### src/rtl/accum_xcel_param_if.sv
// Memory request/response channel between the accumulator accelerator and its memory port.
// Requests use valid/ready; responses return in request order and are always accepted.
interface accum_xcel_param_if #(
  parameter int unsigned ADDR_W = 16,
  parameter int unsigned DATA_W = 32
);
  logic              memreq_val;
  logic              memreq_rdy;
  logic [ADDR_W-1:0] memreq_addr;
  logic              memresp_val;
  logic [DATA_W-1:0] memresp_data;

  modport master (
    output memreq_val,
    output memreq_addr,
    input  memreq_rdy,
    input  memresp_val,
    input  memresp_data
  );

  modport slave (
    input  memreq_val,
    input  memreq_addr,
    output memreq_rdy,
    output memresp_val,
    output memresp_data
  );
endinterface

### src/rtl/accum_xcel_param.sv
// Streaming reduction accelerator: fetches size words from base_addr (stride 4) and
// folds them with wrapping sum, saturating sum, unsigned max or unsigned min.
module accum_xcel_param #(
  parameter int unsigned DATA_W       = 32,
  parameter int unsigned ACC_W        = 32,
  parameter int unsigned ADDR_W       = 16,
  parameter int unsigned SIZE_W       = 14,
  parameter int unsigned MAX_INFLIGHT = 2
) (
  input  logic              clk,
  input  logic              rst,
  input  logic              go,
  input  logic [1:0]        mode,
  input  logic [ADDR_W-1:0] base_addr,
  input  logic [SIZE_W-1:0] size,
  output logic              busy,
  output logic              result_val,
  output logic [ACC_W-1:0]  result,
  accum_xcel_param_if.master mem
);

  localparam int unsigned INF_W = $clog2(MAX_INFLIGHT + 1);

  typedef enum logic [1:0] {
    ST_IDLE = 2'd0,
    ST_RUN  = 2'd1,
    ST_DONE = 2'd2
  } state_e;

  state_e            state_q, state_d;
  logic [1:0]        mode_q, mode_d;
  logic [ADDR_W-1:0] base_q, base_d;
  logic [SIZE_W-1:0] size_q, size_d;
  logic [SIZE_W-1:0] issued_q, issued_d;
  logic [SIZE_W-1:0] recvd_q, recvd_d;
  logic [INF_W-1:0]  inflight_q, inflight_d;
  logic [ACC_W-1:0]  acc_q, acc_d;
  logic              busy_q, busy_d;
  logic              result_val_q, result_val_d;
  logic              req_val_q, req_val_d;
  logic [ADDR_W-1:0] req_addr_q, req_addr_d;

  logic              fire_c;
  logic              resp_ok_c;
  logic [ACC_W-1:0]  data_ext_c;
  logic [ACC_W:0]    sum_c;
  logic [ACC_W-1:0]  combined_c;

  // Next-state, datapath and registered-output computation
  always_comb begin
    state_d      = state_q;
    mode_d       = mode_q;
    base_d       = base_q;
    size_d       = size_q;
    issued_d     = issued_q;
    recvd_d      = recvd_q;
    inflight_d   = inflight_q;
    acc_d        = acc_q;

    fire_c     = req_val_q & mem.memreq_rdy;
    resp_ok_c  = mem.memresp_val && (state_q == ST_RUN) && (inflight_q != '0);
    data_ext_c = ACC_W'(mem.memresp_data);
    sum_c      = {1'b0, acc_q} + {1'b0, data_ext_c};

    unique case (mode_q)
      2'd0:    combined_c = sum_c[ACC_W-1:0];
      2'd1:    combined_c = sum_c[ACC_W] ? '1 : sum_c[ACC_W-1:0];
      2'd2:    combined_c = (data_ext_c > acc_q) ? data_ext_c : acc_q;
      default: combined_c = (data_ext_c < acc_q) ? data_ext_c : acc_q;
    endcase

    unique case (state_q)
      ST_IDLE, ST_DONE: begin
        if (go) begin
          state_d    = ST_RUN;
          mode_d     = mode;
          base_d     = base_addr;
          size_d     = size;
          issued_d   = '0;
          recvd_d    = '0;
          inflight_d = '0;
          acc_d      = (mode == 2'd3) ? '1 : '0;
        end
      end
      ST_RUN: begin
        if (fire_c) begin
          issued_d = issued_q + SIZE_W'(1);
        end
        if (resp_ok_c) begin
          recvd_d = recvd_q + SIZE_W'(1);
          acc_d   = combined_c;
        end
        // A simultaneous issue and retire leaves the outstanding count alone
        if (fire_c && !resp_ok_c) begin
          inflight_d = inflight_q + INF_W'(1);
        end else if (!fire_c && resp_ok_c) begin
          inflight_d = inflight_q - INF_W'(1);
        end
        if (recvd_d == size_q) begin
          state_d = ST_DONE;
        end
      end
      default: state_d = ST_IDLE;
    endcase

    busy_d       = (state_d == ST_RUN);
    result_val_d = (state_d == ST_DONE);
    req_val_d    = (state_d == ST_RUN) && (issued_d < size_d) &&
                   (inflight_d < INF_W'(MAX_INFLIGHT));
    // Address only advances on a fire, so it holds while the memory stalls
    req_addr_d   = base_d + ADDR_W'({issued_d, 2'b00});
  end

  always_ff @(posedge clk or negedge rst) begin
    if (!rst) begin
      state_q      <= ST_IDLE;
      mode_q       <= '0;
      base_q       <= '0;
      size_q       <= '0;
      issued_q     <= '0;
      recvd_q      <= '0;
      inflight_q   <= '0;
      acc_q        <= '0;
      busy_q       <= 1'b0;
      result_val_q <= 1'b0;
      req_val_q    <= 1'b0;
      req_addr_q   <= '0;
    end else begin
      state_q      <= state_d;
      mode_q       <= mode_d;
      base_q       <= base_d;
      size_q       <= size_d;
      issued_q     <= issued_d;
      recvd_q      <= recvd_d;
      inflight_q   <= inflight_d;
      acc_q        <= acc_d;
      busy_q       <= busy_d;
      result_val_q <= result_val_d;
      req_val_q    <= req_val_d;
      req_addr_q   <= req_addr_d;
    end
  end

  assign busy            = busy_q;
  assign result_val      = result_val_q;
  assign result          = acc_q;
  assign mem.memreq_val  = req_val_q;
  assign mem.memreq_addr = req_addr_q;

endmodule

### src/flat_wrapper.sv
// flat-port wrapper written by rule: the top's interface ports become plain ports
module accum_xcel_param_flat 
#(
  parameter int unsigned DATA_W       = 32,
  parameter int unsigned ACC_W        = 32,
  parameter int unsigned ADDR_W       = 16,
  parameter int unsigned SIZE_W       = 14,
  parameter int unsigned MAX_INFLIGHT = 2
)
  (clk, rst, go, mode, base_addr, size, busy, result_val, result, mem_memreq_val, mem_memreq_addr, mem_memreq_rdy, mem_memresp_val, mem_memresp_data);
  accum_xcel_param_if #(.ADDR_W(ADDR_W), .DATA_W(DATA_W)) mem_i ();
  input  logic clk;
  input  logic rst;
  input  logic go;
  input  logic [1:0] mode;
  input  logic [ADDR_W-1:0] base_addr;
  input  logic [SIZE_W-1:0] size;
  output logic busy;
  output logic result_val;
  output logic [ACC_W-1:0] result;
  output wire logic [$bits(mem_i.memreq_val)-1:0] mem_memreq_val;
  output wire logic [$bits(mem_i.memreq_addr)-1:0] mem_memreq_addr;
  input wire logic [$bits(mem_i.memreq_rdy)-1:0] mem_memreq_rdy;
  input wire logic [$bits(mem_i.memresp_val)-1:0] mem_memresp_val;
  input wire logic [$bits(mem_i.memresp_data)-1:0] mem_memresp_data;
  assign mem_memreq_val = mem_i.memreq_val;
  assign mem_memreq_addr = mem_i.memreq_addr;
  assign mem_i.memreq_rdy = mem_memreq_rdy;
  assign mem_i.memresp_val = mem_memresp_val;
  assign mem_i.memresp_data = mem_memresp_data;
  accum_xcel_param #(.DATA_W(DATA_W), .ACC_W(ACC_W), .ADDR_W(ADDR_W), .SIZE_W(SIZE_W), .MAX_INFLIGHT(MAX_INFLIGHT)) u_core (.clk(clk), .rst(rst), .go(go), .mode(mode), .base_addr(base_addr), .size(size), .busy(busy), .result_val(result_val), .result(result), .mem(mem_i));
endmodule
### config.mk
export PLATFORM = asap7
export DESIGN_NAME = accum_xcel_param_flat
export DESIGN_NICKNAME = d
export VERILOG_FILES = /design/src/rtl/accum_xcel_param_if.sv /design/src/rtl/accum_xcel_param.sv /design/src/flat_wrapper.sv
export SDC_FILE = /design/constraint.sdc
export NUM_CORES = 1
export LEC_CHECK = 0
export CAP_MARGIN = 20
export CORE_AREA = 1 1 19.9 20.1
export CORNER = BC
export DETAILED_ROUTE_END_ITERATION = 8
export DIE_AREA = 0 0 20.9 21.1
export DONT_BUFFER_PORTS = 1
export PLACE_DENSITY = 0.67
export REMOVE_ABC_BUFFERS = 1
export SLEW_MARGIN = 20
export SYNTH_ARGS = -nofsm -noshare
export SYNTH_HDL_FRONTEND = slang
export SYNTH_SLANG_ARGS = --single-unit
### constraint.sdc
# times in ps, capacitances in fF
create_clock -name clk -period 640 [get_ports clk]
set_input_delay 32 -clock clk [delete_from_list [all_inputs] [get_ports clk]]
set_output_delay 32 -clock clk [all_outputs]
set_load 0.5 [all_outputs]
==> results of run 1 <==
## metal layers
metal | global-route usage | up-vias | part of all wire
M1 | - | 3925 | -
M7 | 0 | - | 0
M4 | 0.0306 | 77 | 0.11
M2 | 0.197 | 5879 | 0.36
M3 | 0.184 | 639 | 0.51
M6 | 0 | 0 | 0.00092
M5 | 0.0185 | 4 | 0.025
## power groups by stage
stage          Combinational (mW)  Sequential, mW  Clock [mW]
5_1_grt                      1.40           0.527       0.170
4_1_cts                      1.34           0.518       0.164
2_1_floorplan                1.18           0.508           0
3_3_place_gp                 1.29           0.525           0
6_report                     1.34           0.518       0.162
3_5_place_dp                 1.30           0.525           0
## cell families (layout without fill, tap and decap cells)
logic type	count (synthesis)	in the layout	share of synthesized area
XOR/XNOR	105	105	0.120
buffers and inverters	201	261	0.0762
AND/OR/NAND/NOR	334	334	0.219
other	1	111	0.000312
adder cells (fa/ha/maj)	63	63	0.0610
AO/OA/AOI/OAI	271	271	0.223
flip-flops	111	111	0.300
## worst max path at each step
stage	from	endpoint	slack (ps)	cells past startpoint
after global routing	u_core.result[0]	u_core.result[0]	175	14
after detailed placement	u_core.result[0]	u_core.result[5]	193	14
after CTS	u_core.result[0]	u_core.result[5]	190	14
after floorplan	u_core.state_q[0]	u_core.mem.memreq_addr[14]	150	15
after global placement	u_core.result[0]	u_core.result[0]	199	14
final	u_core.result[0]	u_core.result[5]	186	14
## per-stage QoR
| stage | setup slack, ps | total power [mW] | hold WS, ps |
|---|---|---|---|
| global route | 175 | 2.09 | 0.290 |
| detailed placement | 193 | 1.82 | 23.0 |
| floorplan | 150 | 1.69 | 15.1 |
| finish | 186 | 2.02 | 3.24 |
| CTS | 190 | 2.02 | 0.255 |
| global placement | 199 | 1.82 | 23.0 |
## critical path, cell delays in order (launching register included)
cell and delay (ps):
DFFASRHQNx1 53, INVx1 17, AND2x2 23, INVx1 10, FAx1 20, MAJx2 26, MAJx2 21, AO21x1 19
AO21x1 28, AO221x1 37, NAND2x1 19, AND3x1 100, OAI21x1 20, OA211x2 34, OA21x2 17
## final cells by class
| class | count | area [sq um] |
|---|---|---|
| multi-input cells | 773 | 87.6 |
| clock buffers | 10 | 1.09 |
| well taps | 140 | 4.08 |
| repair buffers | 102 | 7.83 |
| fillers | 1796 | 200 |
| clock inverters | 6 | 1.82 |
| tie cells | 111 | 4.86 |
| inverters | 143 | 6.33 |
| flip-flops and latches | 111 | 42.1 |
## flip-flops by register name, indices dropped and copies added, names as in the netlist
| name | count |
|---|---|
| u_core.state_q | 1 |
| u_core.base_q | 16 |
| u_core.mode_q | 2 |
| u_core.mem.memreq_val | 1 |
| u_core.recvd_q | 14 |
| u_core.inflight_q | 2 |
| u_core.mem.memreq_addr | 14 |
| u_core.result_val | 1 |
| u_core.result | 32 |
| u_core.size_q | 14 |
| u_core.issued_q | 14 |
## cells in the final DEF, fill, tap and decap left out, drive strengths merged, types with 15 or more instances in the layout
master / count
OA211: 26
XNOR2: 88
BUF: 112
INV: 144
AND3: 38
AO221: 33
OA21: 67
OR3: 29
AO21: 70
OAI21: 15
NOR2: 34
MAJ: 59
NAND2: 74
TIEHI: 111
AOI22: 22
AND2: 75
DFFASRHQN: 111
XOR2: 17
OR2: 36
==> flow_metrics.tcl, run 1 <==
set metrics [dict create \
    ir_drop_uv 2600 \
    power.density_nw_per_um2 13000 \
    setup_violations 0 \
    fin_tns_setup_ps 0 \
    wl_per_cell_um 2.34 \
    ios 120 \
    viasPerCell 7.54 \
    fp-row-count 70 \
    power_frac_comb 0.664 \
    syn_area_sq_um 140 \
    cts_tree "done" \
    synth_seq_area_share 0.300 \
    critPathKind "flip-flop to flip-flop" \
    postCtsHoldBufs 94 \
    rsz0062_at_grt "no" \
    yosysMostFrequentCell "INVx1" \
    relSlewSlack 0.343 \
    ctsLongestPathBuffers 2 \
    area_growth_pct 10.9 \
    cp_data_arrival_time_ps 506 \
    p_leak_nw 90.4 \
    synth_cell_type_count 47 \
    dieWidth_um 20.9 \
    syn_inst 1086 \
    cp.required_ps 692 \
    finalClockSkew_ps 4.48 \
    initial_core_util 0.394 \
    status "finished clean" \
    sw_frac_of_total 0.415 \
    fin_cells 1396 \
    coreArea_sq_um 356 \
    reg2reg_to "u_core.result[5]" \
    first_pass_iters 4 \
    final_antenna_net_count 0 \
    hold_path.class "input port to flip-flop" \
    placement.cell_area_sq_um 145 \
    routedLengthm2_um 1170 \
    grt_pass1_wl_um 5030 \
    clock_latency_ps 54 \
    clk_pin_slew_ps 28 \
    hold_end "u_core.base_q[3]" \
    drtIter0Drc 334 \
    post-route-util 0.437 \
    min_from "base_addr[3]" \
    place_inst 1281 \
    drc_errors 0 \
    clkPwrFrac 0.080 \
    place_hpwl_um 2350 \
    cts.sinks 111 \
    htree_num_levels 3 \
    wirelength_um 3260 \
    avgSynthCellArea_sq_um 0.129 \
    layout.nets 1324 \
    finalMaxSlewViolations 0 \
    seqPwrFrac 0.256 \
    p_int_mw 1.18 \
    grt_pass1_vias 9524 \
    min_period_ps 454 \
    grt_max_degree 95 \
    path_max_fanout 31 \
    track_usage 0.0885 \
    rrSetupSlack_ps 186 \
    hold_depth 4 \
    gr-total-overflow 0 \
    synthTopCellsByArea "DFFASRHQNx1 30%, XNOR2x2 9.9%, MAJx2 5.5%" \
    synth_seq_cells 111 \
    numPortBuffers 0 \
    die_y_um 21.1 \
    finalHoldViolations 0 \
    worst-r2r-cell-count 14 \
    r2r-start "u_core.result[0]" \
    drive_above_1_share 0.399 \
    synth_area_leader_cell "DFFASRHQNx1" \
    die-area_sq_um 441 \
    route.m4.wl_um 353 \
    root_buffer "BUFx4" \
    wl_m3_um 1650 \
    routabilityCongestion 0.565 \
    vias 10500 \
    p_switching_uw 840 \
    yosysWarnings 1 \
    startpoint_type "flip-flop" \
    n_antenna_cell 0 \
    tightest_slew_ps 210 \
    maxCapViolations 0 \
    period_share 0.710 \
    final_area_sq_um 156 \
    synth_commonest_cells "142 x INVx1, 111 x DFFASRHQNx1, 87 x XNOR2x2" \
    synth_top_area_frac 0.300 \
    cts_buffers 9 \
    synthArstFlopShare 1.00 \
    crit_path_end_kind "flip-flop" \
    cts_setup_buffers 0 \
    max_freq_mhz 2200 \
    synth-main-ff-cell "DFFASRHQNx1" \
]
No activity file was read; power rests on OpenSTA's default activity.
==> run 2: changes to the inputs <==
ABC_AREA = 1   (was unset)
CORE_AREA = 1 1 21 21.2   (was 1 1 19.9 20.1)
DIE_AREA = 0 0 22 22.2   (was 0 0 20.9 21.1)
clock period = 425 ps   (was 640 ps; I/O delays follow)
==> run 2 against run 1 <==
Effect of this change: register-to-register slack got worse by 130 ps; cell area increased by 14%; sequential share of layout area decreased by 3.4 points; synthesized area grew 12%; largest cell class unchanged.
==> flow_metrics.tcl, run 2 <==
set metrics [dict create \
    gr-total-overflow 0 \
    placement.cell_area_sq_um 164 \
    synthTopCellsByArea "DFFASRHQNx1 27%, NOR2x1 10%, AOI21x1 7.4%" \
    coreArea_sq_um 398 \
    n_antenna_cell 0 \
    cp_data_arrival_time_ps 408 \
    p_leak_nw 97.9 \
    die-area_sq_um 488 \
    tightest_slew_ps 217 \
    period_share 0.862 \
    syn_inst 1326 \
    syn_area_sq_um 158 \
    synth_seq_area_share 0.267 \
    initial_core_util 0.397 \
    cts_buffers 9 \
    finalHoldViolations 0 \
    synthAdderAreaFrac 0.0251 \
    drc_errors 0 \
    synthArstFlopShare 1.00 \
    dieWidth_um 22 \
    min_period_ps 366 \
    fin_tns_setup_ps 0 \
    critPathKind "flip-flop to flip-flop" \
    die_y_um 22.2 \
    power.density_nw_per_um2 20700 \
    cts.sinks 111 \
    root_buffer "BUFx4" \
    finalMaxSlewViolations 0 \
    finalClockSkew_ps 5.19 \
    routabilityCongestion 0.594 \
    startpoint_type "flip-flop" \
    wl_m3_um 1910 \
    path_max_fanout 10 \
    crit_path_end_kind "flip-flop" \
    ios 120 \
    synth_cell_type_count 43 \
    htree_num_levels 3 \
    cts_setup_buffers 0 \
    maxCapViolations 0 \
    status "finished clean" \
    final_antenna_net_count 0 \
    final_area_sq_um 178 \
    max_freq_mhz 2730 \
    fp-row-count 74 \
    cp.required_ps 466 \
    post-route-util 0.447 \
    final_cell_mix "220 x INVx1, 181 x NOR2x1, 159 x BUFx2" \
    setup_violations 0 \
    final_common_cell "INVx1" \
    route.m4.wl_um 310 \
    relSlewSlack 0.321 \
    synth_commonest_cells "220 x INVx1, 181 x NOR2x1, 116 x NAND2x1" \
    ctsLongestPathBuffers 2 \
    drive_above_1_share 0.277 \
    synthXorXnorAreaFrac 0.0917 \
    synth_area_leader_cell "DFFASRHQNx1" \
    dp_slack_ps 64.5 \
    ir_drop_uv 6590 \
    clock_latency_ps 54 \
    synth_comb_area_leader "simple AND/OR/NAND/NOR gates" \
    synth_top_area_frac 0.267 \
    layout.nets 1639 \
    synth-main-ff-cell "DFFASRHQNx1" \
    area_growth_pct 12.7 \
    rsz0062_at_grt "no" \
    setup_slack_ps 58.6 \
    synth_compound_area_frac 0.243 \
    cts_tree "done" \
    numPortBuffers 0 \
    wirelength_um 3610 \
    avgSynthCellArea_sq_um 0.119 \
    grt_pass1_vias 11200 \
    yosysMostFrequentCell "INVx1" \
    place_hpwl_um 2760 \
    viasPerCell 6.76 \
    routedLengthm2_um 1300 \
    yosysWarnings 1 \
    vias 11600 \
    track_usage 0.0912 \
    largest_reg_flops 32 \
    grt_pass1_wl_um 5690 \
    synth_seq_cells 111 \
    hold_path.class "input port to flip-flop" \
    drtIter0Drc 192 \
    synth-simple-area-share 0.283 \
    clk_pin_slew_ps 28 \
    grt_max_degree 82 \
    first_pass_iters 4 \
    wl_per_cell_um 2.10 \
]
## run 2: cell types whose count changed after synthesis, moves of 33 or more
| cell | before | now |
|---|---|---|
| AO21x1 | 70 | 107 |
| AO221x1 | 33 | 0 |
| AOI21x1 | 12 | 100 |
| INVx1 | 142 | 220 |
| MAJx2 | 59 | 24 |
| NAND2x1 | 74 | 116 |
| NOR2x1 | 34 | 181 |
| OA21x2 | 67 | 32 |
| OAI21x1 | 15 | 98 |
| XNOR2x2 | 87 | 29 |
| XOR2x2 | 17 | 58 |
## run 2: layer usage
layer,global-route usage,vias up,part of all wire
M7,0,-,0
M6,0,0,0
M5,0.0152,0,0.025
M4,0.0223,77,0.086
M3,0.204,553,0.53
M2,0.199,6452,0.36
M1,-,4546,-
## run 2: path summary, 6_finish.rpt
kind | slack, ps | cells past startpoint | startpoint | to
setup / recovery | 59 | 16 | u_core.result_val | u_core.mem.memreq_addr[12]
hold / removal | 2 | 5 | mem_memresp_data[4] | u_core.result[4]
setup reg to reg | 59 | 16 | u_core.result_val | u_core.mem.memreq_addr[12]
hold reg to reg | 54 | 1 | u_core.recvd_q[5] | u_core.recvd_q[5]
max in group asynchronous | 356 | 4 | rst | u_core.result[16]
min in group asynchronous | 3 | 3 | rst | u_core.result[23]
## run 2: repair_timing
item,4_1_cts,5_1_grt
endpoints found under the setup margin,0,0
endpoints found under the hold margin,182,1
hold buffers,158,1
## run 2: logic make-up (layout without fill, tap and decap cells)
logic type | after synthesis | count (layout)
buffers and inverters | 277 | 412
and+or+nand+nor | 463 | 463
AOI/OAI and AO/OA | 356 | 356
xor gates and xnor gates | 90 | 90
DFF | 111 | 111
adders and majority gates | 28 | 28
other | 1 | 111
## run 2: stage by stage
step	total power, mW	std cells	hold WS (ps)
2_1_floorplan	3.07	1386	4.35
3_3_place_gp	3.32	1544	12.2
3_5_place_dp	3.33	1544	12.2
4_1_cts	3.71	1718	0.231
5_1_grt	3.85	1719	0.338
6_report	3.69	1719	1.88
## run 2: critical path: stages, from the launching register on
cell,delay [ps]
DFFASRHQNx1,74
INVx6,14
NOR2x2,18
NAND2x1,28
INVx1,16
NOR2x1,16
NAND2x1,12
FAx1,17
INVx1,12
FAx1,26
INVx1,15
FAx1,28
NAND3x1,16
NOR2x1,16
OAI21x1,12
NAND2x1,13
XOR2x1,16
## run 2: area by class of cell
class / count / area [sq um]
repair buffers: 169 / 12.7
fillers: 2116 / 220
multi-input cells: 937 / 102
well taps: 148 / 4.32
clock buffers: 11 / 1.17
flip-flops and latches: 111 / 42.1
clock inverters: 5 / 1.21
inverters: 227 / 10.2
tie cells: 111 / 4.86
## run 2: report_power, final
part	leakage, nW	internal [mW]	total, mW	switching, mW
Clock	1.35	0.0769	0.229	0.152
Sequential	12.8	0.626	0.791	0.165
Combinational	83.8	1.20	2.67	1.47
==> run 3: changes to the inputs <==
ABC_AREA = 0   (was 1)
CORE_AREA = 1 1 19.9 20.1   (was 1 1 21 21.2)
DIE_AREA = 0 0 20.9 21.1   (was 0 0 22 22.2)
==> run 3 against run 2 <==
Effect of this change: first-iteration DRC count increased by 51%; sequential cell count unchanged; die area decreased by 9.7%; combinational power decreased by 23%; utilization increased by 0.50 points.
==> flow_metrics.tcl, run 3 (synthesized netlist as in run 1, its figures left out) <==
set metrics [dict create \
    status "finished clean" \
    routabilityCongestion 0.570 \
    r2r-start "u_core.result_val" \
    cp.required_ps 466 \
    startpoint "u_core.result_val" \
    rrSetupSlack_ps 15 \
    ctsLongestPathBuffers 2 \
    route.m4.wl_um 362 \
    vias 10800 \
    startpoint_type "flip-flop" \
    finalMaxSlewViolations 0 \
    grt_pass1_wl_um 5130 \
    relSlewSlack 0.307 \
    n_antenna_cell 0 \
    multiInputGateArea_sq_um 87.6 \
    ios 120 \
    final_common_cell "BUFx2" \
    wirelength_um 3310 \
    cts.sinks 111 \
    worst_path_most_repeated_cell "MAJx2" \
    worst-r2r-cell-count 17 \
    root_buffer "BUFx4" \
    finalClockSkew_ps 5.79 \
    max_stage_delay_ps 66 \
    reg2reg_to "u_core.mem.memreq_addr[14]" \
    dieWidth_um 20.9 \
    grt_pass1_vias 9820 \
    die-area_sq_um 441 \
    maxCapViolations 0 \
    endpoint "u_core.mem.memreq_addr[14]" \
    critPathKind "flip-flop to flip-flop" \
    drtIter0Drc 289 \
    p_leak_nw 94.3 \
    cp_slowest_cell "DFFASRHQNx1" \
    tightest_slew_ps 222 \
    fp-row-count 70 \
    seqCellArea_sq_um 42.1 \
    path_max_fanout 9 \
    drive_above_1_share 0.430 \
    power.density_nw_per_um2 19200 \
    clock_latency_ps 55 \
    wl_per_cell_um 2.26 \
    finalHoldViolations 0 \
    fillers 1816 \
    final_antenna_net_count 0 \
    clk_pin_slew_ps 27 \
    rsz0062_at_grt "no" \
    ir_drop_uv 4040 \
    fin_tns_setup_ps 0 \
    power_mw 3.09 \
    area_growth_pct 14.7 \
    hold_path.class "input port to flip-flop" \
    drc_errors 0 \
    max_freq_mhz 2440 \
    setup_violations 0 \
    gr-total-overflow 0 \
    routedLengthm2_um 1220 \
    path_cells "INVx6 > OR4x2 > AO21x1 > INVx1 > NAND2x1 > FAx1 > INVx1 > FAx1 > INVx1 > FAx1 > MAJx2 > MAJx2 > MAJx2 > OAI21x1 > MAJx2 > MAJx2 > XNOR2x2" \
    numPortBuffers 0 \
    first_pass_iters 4 \
    largest_reg_flops 32 \
    post-route-util 0.452 \
    layout.nets 1393 \
    track_usage 0.0898 \
    initial_core_util 0.394 \
    grt_max_degree 92 \
    wl_m3_um 1650 \
    min_period_ps 410 \
    crit_path_end_kind "flip-flop" \
    cts_tree "done" \
    htree_num_levels 3 \
    die_y_um 21.1 \
    viasPerCell 7.37 \
    period_share 0.966 \
    cts_buffers 9 \
    coreArea_sq_um 356 \
    cp_data_arrival_time_ps 451 \
    place_hpwl_um 2390 \
    final_cell_mix "156 x BUFx2, 142 x INVx1, 111 x DFFASRHQNx1, 111 x TIEHIx1, 87 x XNOR2x2" \
]
## run 3: power breakdown
| group | leakage, nW | switching, mW | internal (mW) |
|---|---|---|---|
| Clock | 1.68 | 0.166 | 0.0873 |
| Combinational | 79.5 | 0.927 | 1.13 |
| Sequential | 13.0 | 0.185 | 0.594 |
| Total | 94.3 | 1.28 | 1.81 |
## run 3: layout make-up
class	count	share of cell area
clock buffers	10	0.00715
tie cells	111	0.0302
inverters	143	0.0393
multi-input cells	773	0.544
flip-flops and latches	111	0.261
clock inverters	6	0.0129
well taps	140	0.0254
repair buffers	171	0.0797
## run 3: repair_timing
item                       CTS  global route
hold buffers               155             2
setup endpoints to repair    0             1
hold endpoints to repair   187             2
setup buffers                0             1
## run 3: worst min-delay path by stage
stage | startpoint | endpoint | slack, ps | cells past startpoint
after global placement | rst | u_core.result[22] | 13 | 0
after global routing | mem_memresp_data[15] | u_core.result[15] | 0.1 | 3
after detailed placement | rst | u_core.result[9] | 12 | 0
final | mem_memresp_data[5] | u_core.result[5] | 2 | 3
after floorplan | rst | u_core.base_q[0] | 4 | 0
after CTS | mode[1] | u_core.mode_q[1] | 0.4 | 4
## run 3: metrics by stage
stage	cell area [sq um]	setup WS, ps	cells	hold slack (ps)
5_1_grt	161	2.47	1465	0.104
6_report	161	14.6	1465	2.42
3_3_place_gp	146	22.8	1291	12.6
3_5_place_dp	146	16.6	1291	12.2
4_1_cts	161	11.4	1462	0.356
2_1_floorplan	141	-64.8	1138	4.35
## run 3: critical path: cells and delay by family, from the launching register on
family,cells,cell delay [ps]
fa+ha+maj,8,173
flops,1,66
simple gates,2,51
buf+inv,4,49
compound gates,2,35
xor+xnor,1,20
## run 3: per-layer routing
metal / vias up / global-route usage / share of wire
M6: 0 / 0 / 0
M3: 610 / 0.187 / 0.50
M2: 6044 / 0.204 / 0.37
M1: 4064 / - / -
M4: 70 / 0.0273 / 0.11
M5: 2 / 0.0172 / 0.022
M7: - / 0 / 0
